==> config.mk <==
export PLATFORM = asap7
export DESIGN_NAME = dmem_port_arbiter
export DESIGN_NICKNAME = d
export VERILOG_FILES = /design/src/rtl/kgp_mem_pkg.sv /design/src/rtl/rr_arb2.sv /design/src/rtl/dmem_port_arbiter.sv
export SDC_FILE = /design/constraint.sdc
export NUM_CORES = 1
export LEC_CHECK = 0
export CORE_MARGIN = 1
export CORE_UTILIZATION = 35
export CORNER = BC
export DETAILED_ROUTE_END_ITERATION = 7
export DONT_BUFFER_PORTS = 1
export SLEW_MARGIN = 20
export SYNTH_ARGS = -nofsm -noshare
export SYNTH_HDL_FRONTEND = slang
export SYNTH_SLANG_ARGS = --single-unit
==> constraint.sdc <==
# times in ps, capacitances in fF
create_clock -name clk -period 200 [get_ports clk]
set_input_delay 40 -clock clk [delete_from_list [all_inputs] [get_ports clk]]
set_output_delay 40 -clock clk [all_outputs]
set_load 10 [all_outputs]
==> src/rtl/kgp_mem_pkg.sv <==
// rtl/kgp_mem_pkg.sv - shared data-memory widths, owner enum and read-tag type
package kgp_mem_pkg;

    localparam int DMEM_ADDR_W = 10;
    localparam int DMEM_DATA_W = 32;

    typedef enum logic {
        OWN_CPU = 1'b0,
        OWN_DBG = 1'b1
    } owner_t;

    typedef struct packed {
        logic   rd;
        owner_t own;
    } tag_t;

    localparam tag_t TAG_IDLE = '{rd: 1'b0, own: OWN_CPU};

endpackage

==> src/rtl/rr_arb2.sv <==
// rtl/rr_arb2.sv - two-input grant logic; round-robin when DMEM_ARB_RR_EN is defined, else fixed priority
module rr_arb2 (
    input  logic clk,
    input  logic rst,
    input  logic req0,
    input  logic req1,
    output logic gnt0,
    output logic gnt1
);

`ifdef DMEM_ARB_RR_EN
    // prio_q: 0 favours req0, 1 favours req1; flips to the loser after each grant
    logic prio_q, prio_d;

    always_comb begin
        gnt0   = req0 & (~req1 | ~prio_q);
        gnt1   = req1 & (~req0 |  prio_q);
        prio_d = prio_q;
        if (gnt0) begin
            prio_d = 1'b1;
        end else if (gnt1) begin
            prio_d = 1'b0;
        end
    end

    always_ff @(posedge clk or posedge rst) begin
        if (rst) begin
            prio_q <= 1'b0;
        end else begin
            prio_q <= prio_d;
        end
    end
`else
    // Fixed priority is stateless, so the clock and reset have no load here
    logic unused_clk_rst;
    assign unused_clk_rst = clk ^ rst;

    assign gnt0 = req0;
    assign gnt1 = req1 & ~req0;
`endif

endmodule

==> src/rtl/dmem_port_arbiter.sv <==
// rtl/dmem_port_arbiter.sv - CPU/debug arbiter for the shared data-memory port; DMEM_ARB_RR_EN selects round-robin
module dmem_port_arbiter
    import kgp_mem_pkg::*;
#(
    parameter int ADDR_W = DMEM_ADDR_W,
    parameter int DATA_W = DMEM_DATA_W
) (
    input  logic              clk,
    input  logic              rst,
    input  logic              cpu_req,
    input  logic              cpu_we,
    input  logic [ADDR_W-1:0] cpu_addr,
    input  logic [DATA_W-1:0] cpu_wdata,
    output logic              cpu_gnt,
    output logic              cpu_stall,
    output logic              cpu_rvalid,
    output logic [DATA_W-1:0] cpu_rdata,
    input  logic              dbg_req,
    input  logic              dbg_we,
    input  logic [ADDR_W-1:0] dbg_addr,
    input  logic [DATA_W-1:0] dbg_wdata,
    output logic              dbg_gnt,
    output logic              dbg_rvalid,
    output logic [DATA_W-1:0] dbg_rdata,
    output logic              mem_ena,
    output logic              mem_wea,
    output logic [ADDR_W-1:0] mem_addr,
    output logic [DATA_W-1:0] mem_din,
    input  logic [DATA_W-1:0] mem_dout
);

    logic              req_cpu, req_dbg;
    logic              ena_q, ena_d;
    logic              wea_q, wea_d;
    logic [ADDR_W-1:0] addr_q, addr_d;
    logic [DATA_W-1:0] din_q, din_d;
    tag_t              tag0_q, tag0_d;
    tag_t              tag1_q;

    // Grants are suppressed while reset is held so every output reads 0
    assign req_cpu = cpu_req & ~rst;
    assign req_dbg = dbg_req & ~rst;

    rr_arb2 u_arb (
        .clk  (clk),
        .rst  (rst),
        .req0 (req_cpu),
        .req1 (req_dbg),
        .gnt0 (cpu_gnt),
        .gnt1 (dbg_gnt)
    );

    assign cpu_stall = req_cpu & ~cpu_gnt;

    always_comb begin
        ena_d  = cpu_gnt | dbg_gnt;
        wea_d  = 1'b0;
        addr_d = addr_q;
        din_d  = din_q;
        tag0_d = TAG_IDLE;
        if (cpu_gnt) begin
            wea_d  = cpu_we;
            addr_d = cpu_addr;
            din_d  = cpu_wdata;
            tag0_d = '{rd: ~cpu_we, own: OWN_CPU};
        end else if (dbg_gnt) begin
            wea_d  = dbg_we;
            addr_d = dbg_addr;
            din_d  = dbg_wdata;
            tag0_d = '{rd: ~dbg_we, own: OWN_DBG};
        end
    end

    always_ff @(posedge clk or posedge rst) begin
        if (rst) begin
            ena_q  <= 1'b0;
            wea_q  <= 1'b0;
            addr_q <= '0;
            din_q  <= '0;
            tag0_q <= TAG_IDLE;
            tag1_q <= TAG_IDLE;
        end else begin
            ena_q  <= ena_d;
            wea_q  <= wea_d;
            addr_q <= addr_d;
            din_q  <= din_d;
            tag0_q <= tag0_d;
            tag1_q <= tag0_q;
        end
    end

    assign mem_ena  = ena_q;
    assign mem_wea  = wea_q;
    assign mem_addr = addr_q;
    assign mem_din  = din_q;

    // Second tag stage lines up with mem_dout of the access granted two cycles earlier
    assign cpu_rvalid = tag1_q.rd & (tag1_q.own == OWN_CPU);
    assign dbg_rvalid = tag1_q.rd & (tag1_q.own == OWN_DBG);
    assign cpu_rdata  = cpu_rvalid ? mem_dout : '0;
    assign dbg_rdata  = dbg_rvalid ? mem_dout : '0;

endmodule
==> impl_metrics.env, run 1 <==
export IMPL_layout_drive_gt1_share=0.3481
export IMPL_ff2ff_path_depth=2
export IMPL_internal_power_w=0.0005702
export IMPL_syn_cell_area_um2=43.01
export IMPL_power_share_combinational=0.402
export IMPL_storage_cell_area_um2=18.20
export IMPL_crit_reg2reg_launch="mem_addr[7]"
export IMPL_num_nets_final=526
export IMPL_setup_repair_after_global_routing_missed_its_margin="yes"
export IMPL_synthCells=337
export IMPL_cts_inserted_buffers=5
export IMPL_synth_yosys_warnings=1
export IMPL_grt_overflow_total=0
export IMPL_hold_viol_final=0
export IMPL_worst_setup_hold_path_clk_slew_ps=19
export IMPL_setup_viol=64
export IMPL_cp_slowest_stage_delay_ps=49
export IMPL_detail_route_vias_per_cell=7.355
export IMPL_clock_root_buffer="BUFx4_ASAP7_75t_R"
export IMPL_cp_common_cell="BUFx6f_ASAP7_75t_R"
export IMPL_pwr_share_clk=0.220
export IMPL_tritoncts="built"
export IMPL_post_route_worst_setup_slack_ps=-6.804
export IMPL_regToRegSetupSlack_ps=78
export IMPL_netSwitchingPower_w=0.0004217
export IMPL_maximum_number_of_pins_on_one_net_before_global_route_repair=87
export IMPL_cellPowerDensity_nw_per_um2=18340
export IMPL_worstPathMaxFanout=17
export IMPL_top_family_by_delay_on_critical_path="flip-flops"
export IMPL_tightest_slew_ps=127.3
export IMPL_post_synth_cell_area_avg_um2=0.1276
export IMPL_fin_crit_ps=206.8
export IMPL_via_count=3567
export IMPL_critical_path_endpoint_type="primary output"
export IMPL_worst_skew_pair_late_latency_ps=42
export IMPL_startpoint="tag1_q[1]"
export IMPL_gp_routability_congestion=0.5478
export IMPL_core_region_area_um2=119.0
export IMPL_worstHoldPathType="in -> reg"
export IMPL_fill_cells=604
export IMPL_fmax_mhz=4835
export IMPL_number_of_remaining_drc_errors=0
export IMPL_cp_buffers_inverters=3
export IMPL_drv_slew=0
export IMPL_synth_yosys_seq_area_share=0.4231
export IMPL_wl_per_cell_um=2.542
export IMPL_stdcell_count=485
export IMPL_setup_worst_path_start_class="flop"
export IMPL_grt_first_pass_wirelength_um=1723
export IMPL_cellLeakagePower_nw=32.56
export IMPL_maxCapViolCount=0
export IMPL_synth_distinct_cells=18
export IMPL_wl_um=1233
export IMPL_critPathKind="reg -> out"
export IMPL_postRouteAntennaNets=0
export IMPL_dp_cells=471
export IMPL_die_area_um2=171.2
export IMPL_final_min_period_over_clock_period=1.034
export IMPL_die_h_um=13.09
export IMPL_failed_checks="setup timing"
export IMPL_die_width_um=13.09
export IMPL_ioPinCount=235
export IMPL_initialDrtViolationCount=86
export IMPL_holdWs_ps=7.205
export IMPL_ys_seq_elements=48
export IMPL_max_slew_margin_rel=0.6022
export IMPL_crit_slowest_cell="DFFASRHQNx1_ASAP7_75t_R"
export IMPL_swShare=0.4252
export IMPL_worst_setup_path_endpoint="cpu_rdata[23]"
export IMPL_multi_input_comb_area_um2=21.35
export IMPL_run_status="complete, but fails checks"
export IMPL_seqPwrFrac=0.378
export IMPL_layout_area_overhead_vs_synth_pct=25.76
export IMPL_dp_hpwl_um=916.1
export IMPL_diodes=0
export IMPL_grt_util_all_layers=0.07970
export IMPL_drt_pass1_iter_count=4
export IMPL_timing_critical_path_required_ps=160
export IMPL_worst_path_stages=4
export IMPL_cts_htree_levels=2
export IMPL_cts_root_to_sink_buffers=2
export IMPL_io_buffer_count=0
export IMPL_clock_sinks=48
export IMPL_r2r_end="mem_addr[7]"
export IMPL_via_count_of_the_first_global_routing_pass=3296
export IMPL_initial_core_util=0.3615
export IMPL_crit_chain="INVx2 -> BUFx6f -> AND3x1 -> BUFx6f"
export IMPL_skew_ps=0.1230
export IMPL_rows=40
export IMPL_cp_arrival_ps=167
export IMPL_max_vdd_ir_drop_mv=5.964
power by group through the flow:
stage          clock [W]  sequential, W  combinational (W)
4_1_cts         0.000224       0.000375           0.000396
3_5_place_dp           0       0.000384           0.000392
2_1_floorplan          0       0.000383           0.000370
6_report        0.000218       0.000375           0.000399
5_1_grt         0.000233       0.000377           0.000410
3_3_place_gp           0       0.000383           0.000392
final cells by class:
type | count | share of cell area
tie cells | 49 | 0.03962
clock inverters | 1 | 0.001348
inverters | 50 | 0.04151
clock buffers | 7 | 0.01509
well taps | 80 | 0.04313
repair buffers | 49 | 0.1283
multi-input cells | 201 | 0.3946
flip-flops and latches | 48 | 0.3364
what timing repair did:
item | in CTS | in global routing
resized for setup | 7 | 43
cloned | 1 | 2
setup buffers | 0 | 1
endpoints found under the hold margin | 1 | 0
hold buffers | 2 | 0
pin swaps | 2 | 16
setup endpoints to repair | 65 | 65
per-layer routing:
metal,vias up,GRT usage,part of all wire,routed length [um]
M3,423,0.1430,0.40,499
M1,1255,-,-,-
M2,1804,0.1607,0.30,374
M4,85,0.05710,0.22,266
M7,-,0,0,0
M6,0,0,0,0
M5,0,0.03645,0.075,92
cells in the mapped netlist:
master / n / area share
OR3x1_ASAP7_75t_R: 43 / 0.087
AND3x1_ASAP7_75t_R: 34 / 0.069
AND2x2_ASAP7_75t_R: 35 / 0.071
NOR2x1_ASAP7_75t_R: 1 / 0.0020
BUFx6f_ASAP7_75t_R: 2 / 0.0068
BUFx4f_ASAP7_75t_R: 4 / 0.011
TIEHIx1_ASAP7_75t_R: 1 / 0.0010
OA211x2_ASAP7_75t_R: 42 / 0.11
OR2x2_ASAP7_75t_R: 1 / 0.0020
TIELOx1_ASAP7_75t_R: 1 / 0.0010
INVx1_ASAP7_75t_R: 47 / 0.048
BUFx2_ASAP7_75t_R: 25 / 0.042
OA21x2_ASAP7_75t_R: 2 / 0.0047
DFFASRHQNx1_ASAP7_75t_R: 48 / 0.42
AOI21x1_ASAP7_75t_R: 1 / 0.0027
BUFx3_ASAP7_75t_R: 5 / 0.010
OR4x1_ASAP7_75t_R: 42 / 0.10
INVx2_ASAP7_75t_R: 3 / 0.0041
worst min path at each step:
stage | start | end | slack (ps) | depth (start not counted)
final | dbg_req | mem_wea | 7 | 2
after global routing | dbg_req | mem_wea | 5 | 2
after CTS | dbg_req | mem_wea | 6 | 2
after detailed placement | tag0_q[0] | tag1_q[0] | 31 | 1
after global placement | tag0_q[1] | tag1_q[1] | 31 | 1
after floorplan | tag0_q[0] | tag1_q[0] | 31 | 1
cell families (layout without fill, tap and decap cells):
family / count (synthesis) / in the layout / synth area share
AO/OA/AOI/OAI: 45 / 45 / 0.1214
buffers and inverters: 86 / 107 / 0.1220
flip-flops: 48 / 48 / 0.4231
other: 2 / 49 / 0.002034
AND/OR/NAND/NOR: 156 / 156 / 0.3315
placed cells by master (no fill, tap or decap), types with 2 or more instances in the layout:
cell type	count
INVx2_ASAP7_75t_R	4
INVx1_ASAP7_75t_R	46
OR3x1_ASAP7_75t_R	43
TIEHIx1_ASAP7_75t_R	48
OA21x2_ASAP7_75t_R	2
AND2x4_ASAP7_75t_R	32
BUFx3_ASAP7_75t_R	6
AND3x1_ASAP7_75t_R	34
DFFASRHQNx1_ASAP7_75t_R	48
BUFx2_ASAP7_75t_R	3
OA211x2_ASAP7_75t_R	42
BUFx6f_ASAP7_75t_R	38
OR4x1_ASAP7_75t_R	42
BUFx12f_ASAP7_75t_R	2
AND2x2_ASAP7_75t_R	3
BUFx4_ASAP7_75t_R	5
sequential cells by signal, indices dropped and copies added (netlist names):
signal	flops
mem_wea	1
tag0_q	2
mem_ena	1
mem_din	32
tag1_q	2
mem_addr	10
through the flow:
stage	utilization	worst slack [ps]	cell area (um2)	power, W	TNS, ps
floorplan	-	6.630	45.07	0.0007529	0
global placement	0.4218	38.01	50.18	0.0007752	0
detailed placement	0.4218	36.23	50.18	0.0007762	0
CTS	0.4324	-6.201	51.44	0.0009948	-301.7
global route	0.4547	-13.91	54.09	0.001020	-656.6
finish	0.4547	-6.804	54.09	0.0009920	-219.3
Note: power is estimated with default switching activity, not from simulation.
==> run 2: changes to the inputs <==
--- a/config.mk
+++ b/config.mk
@@ -5,11 +5,14 @@
 export SDC_FILE = /design/constraint.sdc
 export NUM_CORES = 1
 export LEC_CHECK = 0
+export CELL_PAD_IN_SITES_DETAIL_PLACEMENT = 0
+export CELL_PAD_IN_SITES_GLOBAL_PLACEMENT = 1
 export CORE_MARGIN = 1
 export CORE_UTILIZATION = 35
 export CORNER = BC
 export DETAILED_ROUTE_END_ITERATION = 7
 export DONT_BUFFER_PORTS = 1
+export PLACE_DENSITY_LB_ADDON = 0.1
 export SLEW_MARGIN = 20
 export SYNTH_ARGS = -nofsm -noshare
 export SYNTH_HDL_FRONTEND = slang
==> impl_metrics.env, run 2 (synthesis results as in run 1) <==
export IMPL_die_area_um2=171.2
export IMPL_fmax_mhz=4727
export IMPL_final_min_period_over_clock_period=1.058
export IMPL_setup_worst_path_start_class="flop"
export IMPL_maxCapViolCount=0
export IMPL_diodes=0
export IMPL_mostFrequentLayoutCells="48 x DFFASRHQNx1_ASAP7_75t_R, 48 x TIEHIx1_ASAP7_75t_R, 47 x INVx1_ASAP7_75t_R"
export IMPL_layout_drive_gt1_share=0.3608
export IMPL_run_status="complete, but fails checks"
export IMPL_drv_slew=0
export IMPL_tritoncts="built"
export IMPL_grt_util_all_layers=0.08618
export IMPL_maximum_number_of_pins_on_one_net_before_global_route_repair=86
export IMPL_postRouteAntennaNets=0
export IMPL_via_count_of_the_first_global_routing_pass=3398
export IMPL_grt_overflow_total=0
export IMPL_timing_critical_path_required_ps=160
export IMPL_hold_viol_final=0
export IMPL_critical_path_endpoint_type="primary output"
export IMPL_cp_arrival_ps=172
export IMPL_die_h_um=13.09
export IMPL_holdWs_ps=6.847
export IMPL_power_total_w=0.0009922
export IMPL_clock_sinks=48
export IMPL_gp_routability_congestion=0.5478
export IMPL_number_of_remaining_drc_errors=0
export IMPL_setup_repair_after_global_routing_missed_its_margin="yes"
export IMPL_grt_first_pass_wirelength_um=1853
export IMPL_ioPinCount=235
export IMPL_worstHoldPathType="in -> reg"
export IMPL_die_width_um=13.09
export IMPL_setup_viol=65
export IMPL_max_slew_margin_rel=0.6376
export IMPL_cts_inserted_buffers=5
export IMPL_via_count=3605
export IMPL_largest_register_ff_count=32
export IMPL_cts_htree_levels=2
export IMPL_cts_root_to_sink_buffers=2
export IMPL_rows=40
export IMPL_layout_area_overhead_vs_synth_pct=28.17
export IMPL_skew_ps=0.3237
export IMPL_drt_pass1_iter_count=3
export IMPL_initial_core_util=0.3615
export IMPL_num_nets_final=535
export IMPL_dp_hpwl_um=911.7
export IMPL_worst_setup_hold_path_clk_slew_ps=19
export IMPL_tns_ps=-533.6
export IMPL_fin_crit_ps=211.5
export IMPL_tightest_slew_ps=116.0
export IMPL_initialDrtViolationCount=37
export IMPL_wl_per_cell_um=2.647
export IMPL_cellPowerDensity_nw_per_um2=18000
export IMPL_cellLeakagePower_nw=33.87
export IMPL_io_buffer_count=0
export IMPL_wl_um=1305
export IMPL_worstPathMaxFanout=6
export IMPL_detail_route_vias_per_cell=7.312
export IMPL_clock_root_buffer="BUFx4_ASAP7_75t_R"
export IMPL_failed_checks="setup timing"
export IMPL_critPathKind="reg -> out"
export IMPL_worst_skew_pair_late_latency_ps=43
export IMPL_max_vdd_ir_drop_mv=6.450
export IMPL_post_route_worst_setup_slack_ps=-11.54
export IMPL_core_region_area_um2=119.0
-- run 2: metal layers --
metal / routed length, um / GRT usage / up-vias
M1: - / - / 1273
M2: 410 / 0.1688 / 1877
M3: 527 / 0.1509 / 332
M4: 214 / 0.05567 / 121
M5: 153 / 0.05651 / 2
M6: 0 / 0 / 0
M7: 0 / 0 / -
-- run 2: timing repair --
action / CTS / global route
pin swaps: 30 / 9
setup buffers: 6 / 0
hold endpoints to repair: 7 / 1
hold buffers: 2 / 1
cloned: 7 / 1
gates resized for setup: 52 / 11
setup endpoints to repair: 59 / 66
-- run 2: area by class of cell --
| class | count | area, um2 |
|---|---|---|
| sequential | 48 | 18.20 |
| multi-input combinational | 202 | 21.61 |
| clock buffer | 7 | 0.8165 |
| fill | 627 | 63.85 |
| tap | 80 | 2.333 |
| tie | 49 | 2.143 |
| timing repair buffer | 57 | 7.800 |
| inverter | 50 | 2.231 |
-- run 2: worst paths after layout --
path	startpoint	to	slack [ps]	depth (start not counted)
max	tag1_q[0]	dbg_rdata[7]	-12	4
min	dbg_req	mem_wea	7	2
max reg2reg	mem_din[4]	mem_din[4]	80	2
min reg2reg	tag0_q[1]	tag1_q[1]	31	1
max in group asynchronous	rst	mem_din[7]	108	3
min in group asynchronous	rst	mem_wea	22	2
-- run 2: metrics by stage --
step	area (um2)	utilization	setup WS (ps)	std cells
floorplan	45.07	-	6.630	384
global placement	50.01	0.4203	28.44	469
detailed placement	50.01	0.4203	23.26	469
CTS	54.50	0.4581	-10.74	491
global route	55.13	0.4634	-17.19	493
finish	55.13	0.4634	-11.54	493
-- run 2: where the power goes --
group	switching [W]	internal [W]	leakage, nW
Combinational	0.000296	0.000110	27.4
Clock	0.000111	0.000100	0.652
Sequential	0.0000132	0.000361	5.80
Total	0.000420	0.000572	33.9
-- run 2: critical path, stage by stage (launching register included) --
cell	delay, ps
DFFASRHQNx1_ASAP7_75t_R	49
BUFx3_ASAP7_75t_R	19
NOR2x2_ASAP7_75t_R	17
BUFx6f_ASAP7_75t_R	19
AND2x4_ASAP7_75t_R	21
==> run 3: changes to the inputs <==
--- a/config.mk
+++ b/config.mk
@@ -13,6 +13,7 @@
 export DETAILED_ROUTE_END_ITERATION = 7
 export DONT_BUFFER_PORTS = 1
 export PLACE_DENSITY_LB_ADDON = 0.1
+export SETUP_SLACK_MARGIN = 50.0
 export SLEW_MARGIN = 20
 export SYNTH_ARGS = -nofsm -noshare
 export SYNTH_HDL_FRONTEND = slang
==> impl_metrics.env, run 3 (synthesis results as in run 1) <==
export IMPL_run_status="complete, but fails checks"
export IMPL_setup_worst_path_start_class="flop"
export IMPL_grt_overflow_total=0
export IMPL_ioPinCount=235
export IMPL_post_route_worst_setup_slack_ps=-6.911
export IMPL_rows=40
export IMPL_setup_repair_after_global_routing_missed_its_margin="yes"
export IMPL_initialDrtViolationCount=135
export IMPL_io_buffer_count=0
export IMPL_timing_critical_path_required_ps=160
export IMPL_critical_path_endpoint_type="primary output"
export IMPL_grt_first_pass_wirelength_um=1818
export IMPL_regToRegSetupSlack_ps=97
export IMPL_final_min_period_over_clock_period=1.035
export IMPL_num_nets_final=512
export IMPL_die_h_um=13.09
export IMPL_cts_htree_levels=2
export IMPL_layout_drive_gt1_share=0.5166
export IMPL_via_count_of_the_first_global_routing_pass=3341
export IMPL_fmax_mhz=4833
export IMPL_crit_reg2reg_launch="mem_din[7]"
export IMPL_die_area_um2=171.2
export IMPL_max_vdd_ir_drop_mv=5.672
export IMPL_wl_um=1276
export IMPL_failed_checks="setup timing"
export IMPL_worstPathMaxFanout=8
export IMPL_worst_skew_pair_late_latency_ps=42
export IMPL_max_slew_margin_rel=0.7772
export IMPL_hold_viol_final=0
export IMPL_tns_ps=-265.2
export IMPL_setup_viol=57
export IMPL_stdcell_count=471
export IMPL_drv_slew=0
export IMPL_cp_arrival_ps=167
export IMPL_dp_hpwl_um=915.3
export IMPL_tritoncts="built"
export IMPL_number_of_remaining_drc_errors=0
export IMPL_r2r_end="mem_din[7]"
export IMPL_die_width_um=13.09
export IMPL_maxCapViolCount=0
export IMPL_detail_route_vias_per_cell=7.558
export IMPL_clock_sinks=48
export IMPL_dp_cells=443
export IMPL_fin_crit_ps=206.9
export IMPL_worst_setup_hold_path_clk_slew_ps=19
export IMPL_largest_register_ff_count=32
export IMPL_cellLeakagePower_nw=34.15
export IMPL_grt_util_all_layers=0.08499
export IMPL_critPathKind="reg -> out"
export IMPL_drt_pass1_iter_count=2
export IMPL_ff2ff_path_depth=2
export IMPL_holdWs_ps=6.267
export IMPL_clock_root_buffer="BUFx4_ASAP7_75t_R"
export IMPL_gp_routability_congestion=0.5364
export IMPL_cts_inserted_buffers=5
export IMPL_initial_core_util=0.3615
export IMPL_startpoint="tag1_q[1]"
export IMPL_wl_per_cell_um=2.709
export IMPL_postRouteAntennaNets=0
export IMPL_layout_area_overhead_vs_synth_pct=31.36
export IMPL_cts_root_to_sink_buffers=2
export IMPL_mostFrequentLayoutCells="48 x DFFASRHQNx1_ASAP7_75t_R, 48 x TIEHIx1_ASAP7_75t_R, 45 x INVx3_ASAP7_75t_R"
export IMPL_maximum_number_of_pins_on_one_net_before_global_route_repair=86
export IMPL_skew_ps=0.1326
export IMPL_tightest_slew_ps=71.29
export IMPL_diodes=0
export IMPL_core_region_area_um2=119.0
export IMPL_worstHoldPathType="in -> async"
export IMPL_via_count=3560
export IMPL_cellPowerDensity_nw_per_um2=18030
-- run 3: repair_timing --
item | 4_1_cts | 5_1_grt
hold buffers | 1 | 2
endpoints found under the hold margin | 12 | 1
cloned | 4 | 2
pin swaps | 56 | 26
setup endpoints to repair | 111 | 112
resized for setup | 103 | 12
setup buffers | 4 | 7
-- run 3: stage by stage --
step	util	power (W)	instance area, um2	setup WS [ps]
after floorplan	-	0.0007689	50.65	37.86
after global placement	0.4313	0.0007716	51.31	29.65
after detailed placement	0.4313	0.0007713	51.31	29.14
after CTS	0.4638	0.001015	55.19	-10.24
after global routing	0.4749	0.001045	56.50	-13.68
final	0.4749	0.001019	56.50	-6.911
-- run 3: final cells by class --
class	count	area [um2]
fillers	581	62.48
multi-input cells	201	24.96
flip-flops and latches	48	18.20
repair buffers	35	4.432
inverters	50	3.601
well taps	80	2.333
tie cells	49	2.143
clock buffers	8	0.8311
-- run 3: layer usage --
metal  wire [um]  part of all wire  vias to the layer above  track usage
M1             -                 -                     1227            -
M4           218              0.17                      108      0.05259
M3           538              0.42                      358       0.1565
M7             0                 0                        -            0
M2           408              0.32                     1867       0.1688
M6             0                 0                        0            0
M5           112             0.088                        0      0.04477
-- run 3: how the worst max path moves through the flow --
stage                     to  slack (ps)  cells after the start
2_1_floorplan  dbg_rdata[22]          38                      3
3_3_place_gp    cpu_rdata[2]          30                      3
3_5_place_dp    cpu_rdata[6]          29                      3
4_1_cts        cpu_rdata[11]         -10                      3
5_1_grt         dbg_rdata[6]         -14                      4
6_report       cpu_rdata[19]          -7                      3
-- run 3: worst max-delay path, cell delays in order, from the launching register on --
cell	delay [ps]
DFFASRHQNx1_ASAP7_75t_R	47
INVx2_ASAP7_75t_R	19
BUFx3_ASAP7_75t_R	25
AND3x4_ASAP7_75t_R	30
-- run 3: where the power goes --
part	leakage, nW	switching (W)	internal [W]
clock	0.620	0.000113	0.0000954
sequential	5.80	0.0000345	0.000361
combinational	27.7	0.000297	0.000118
total	34.1	0.000444	0.000575
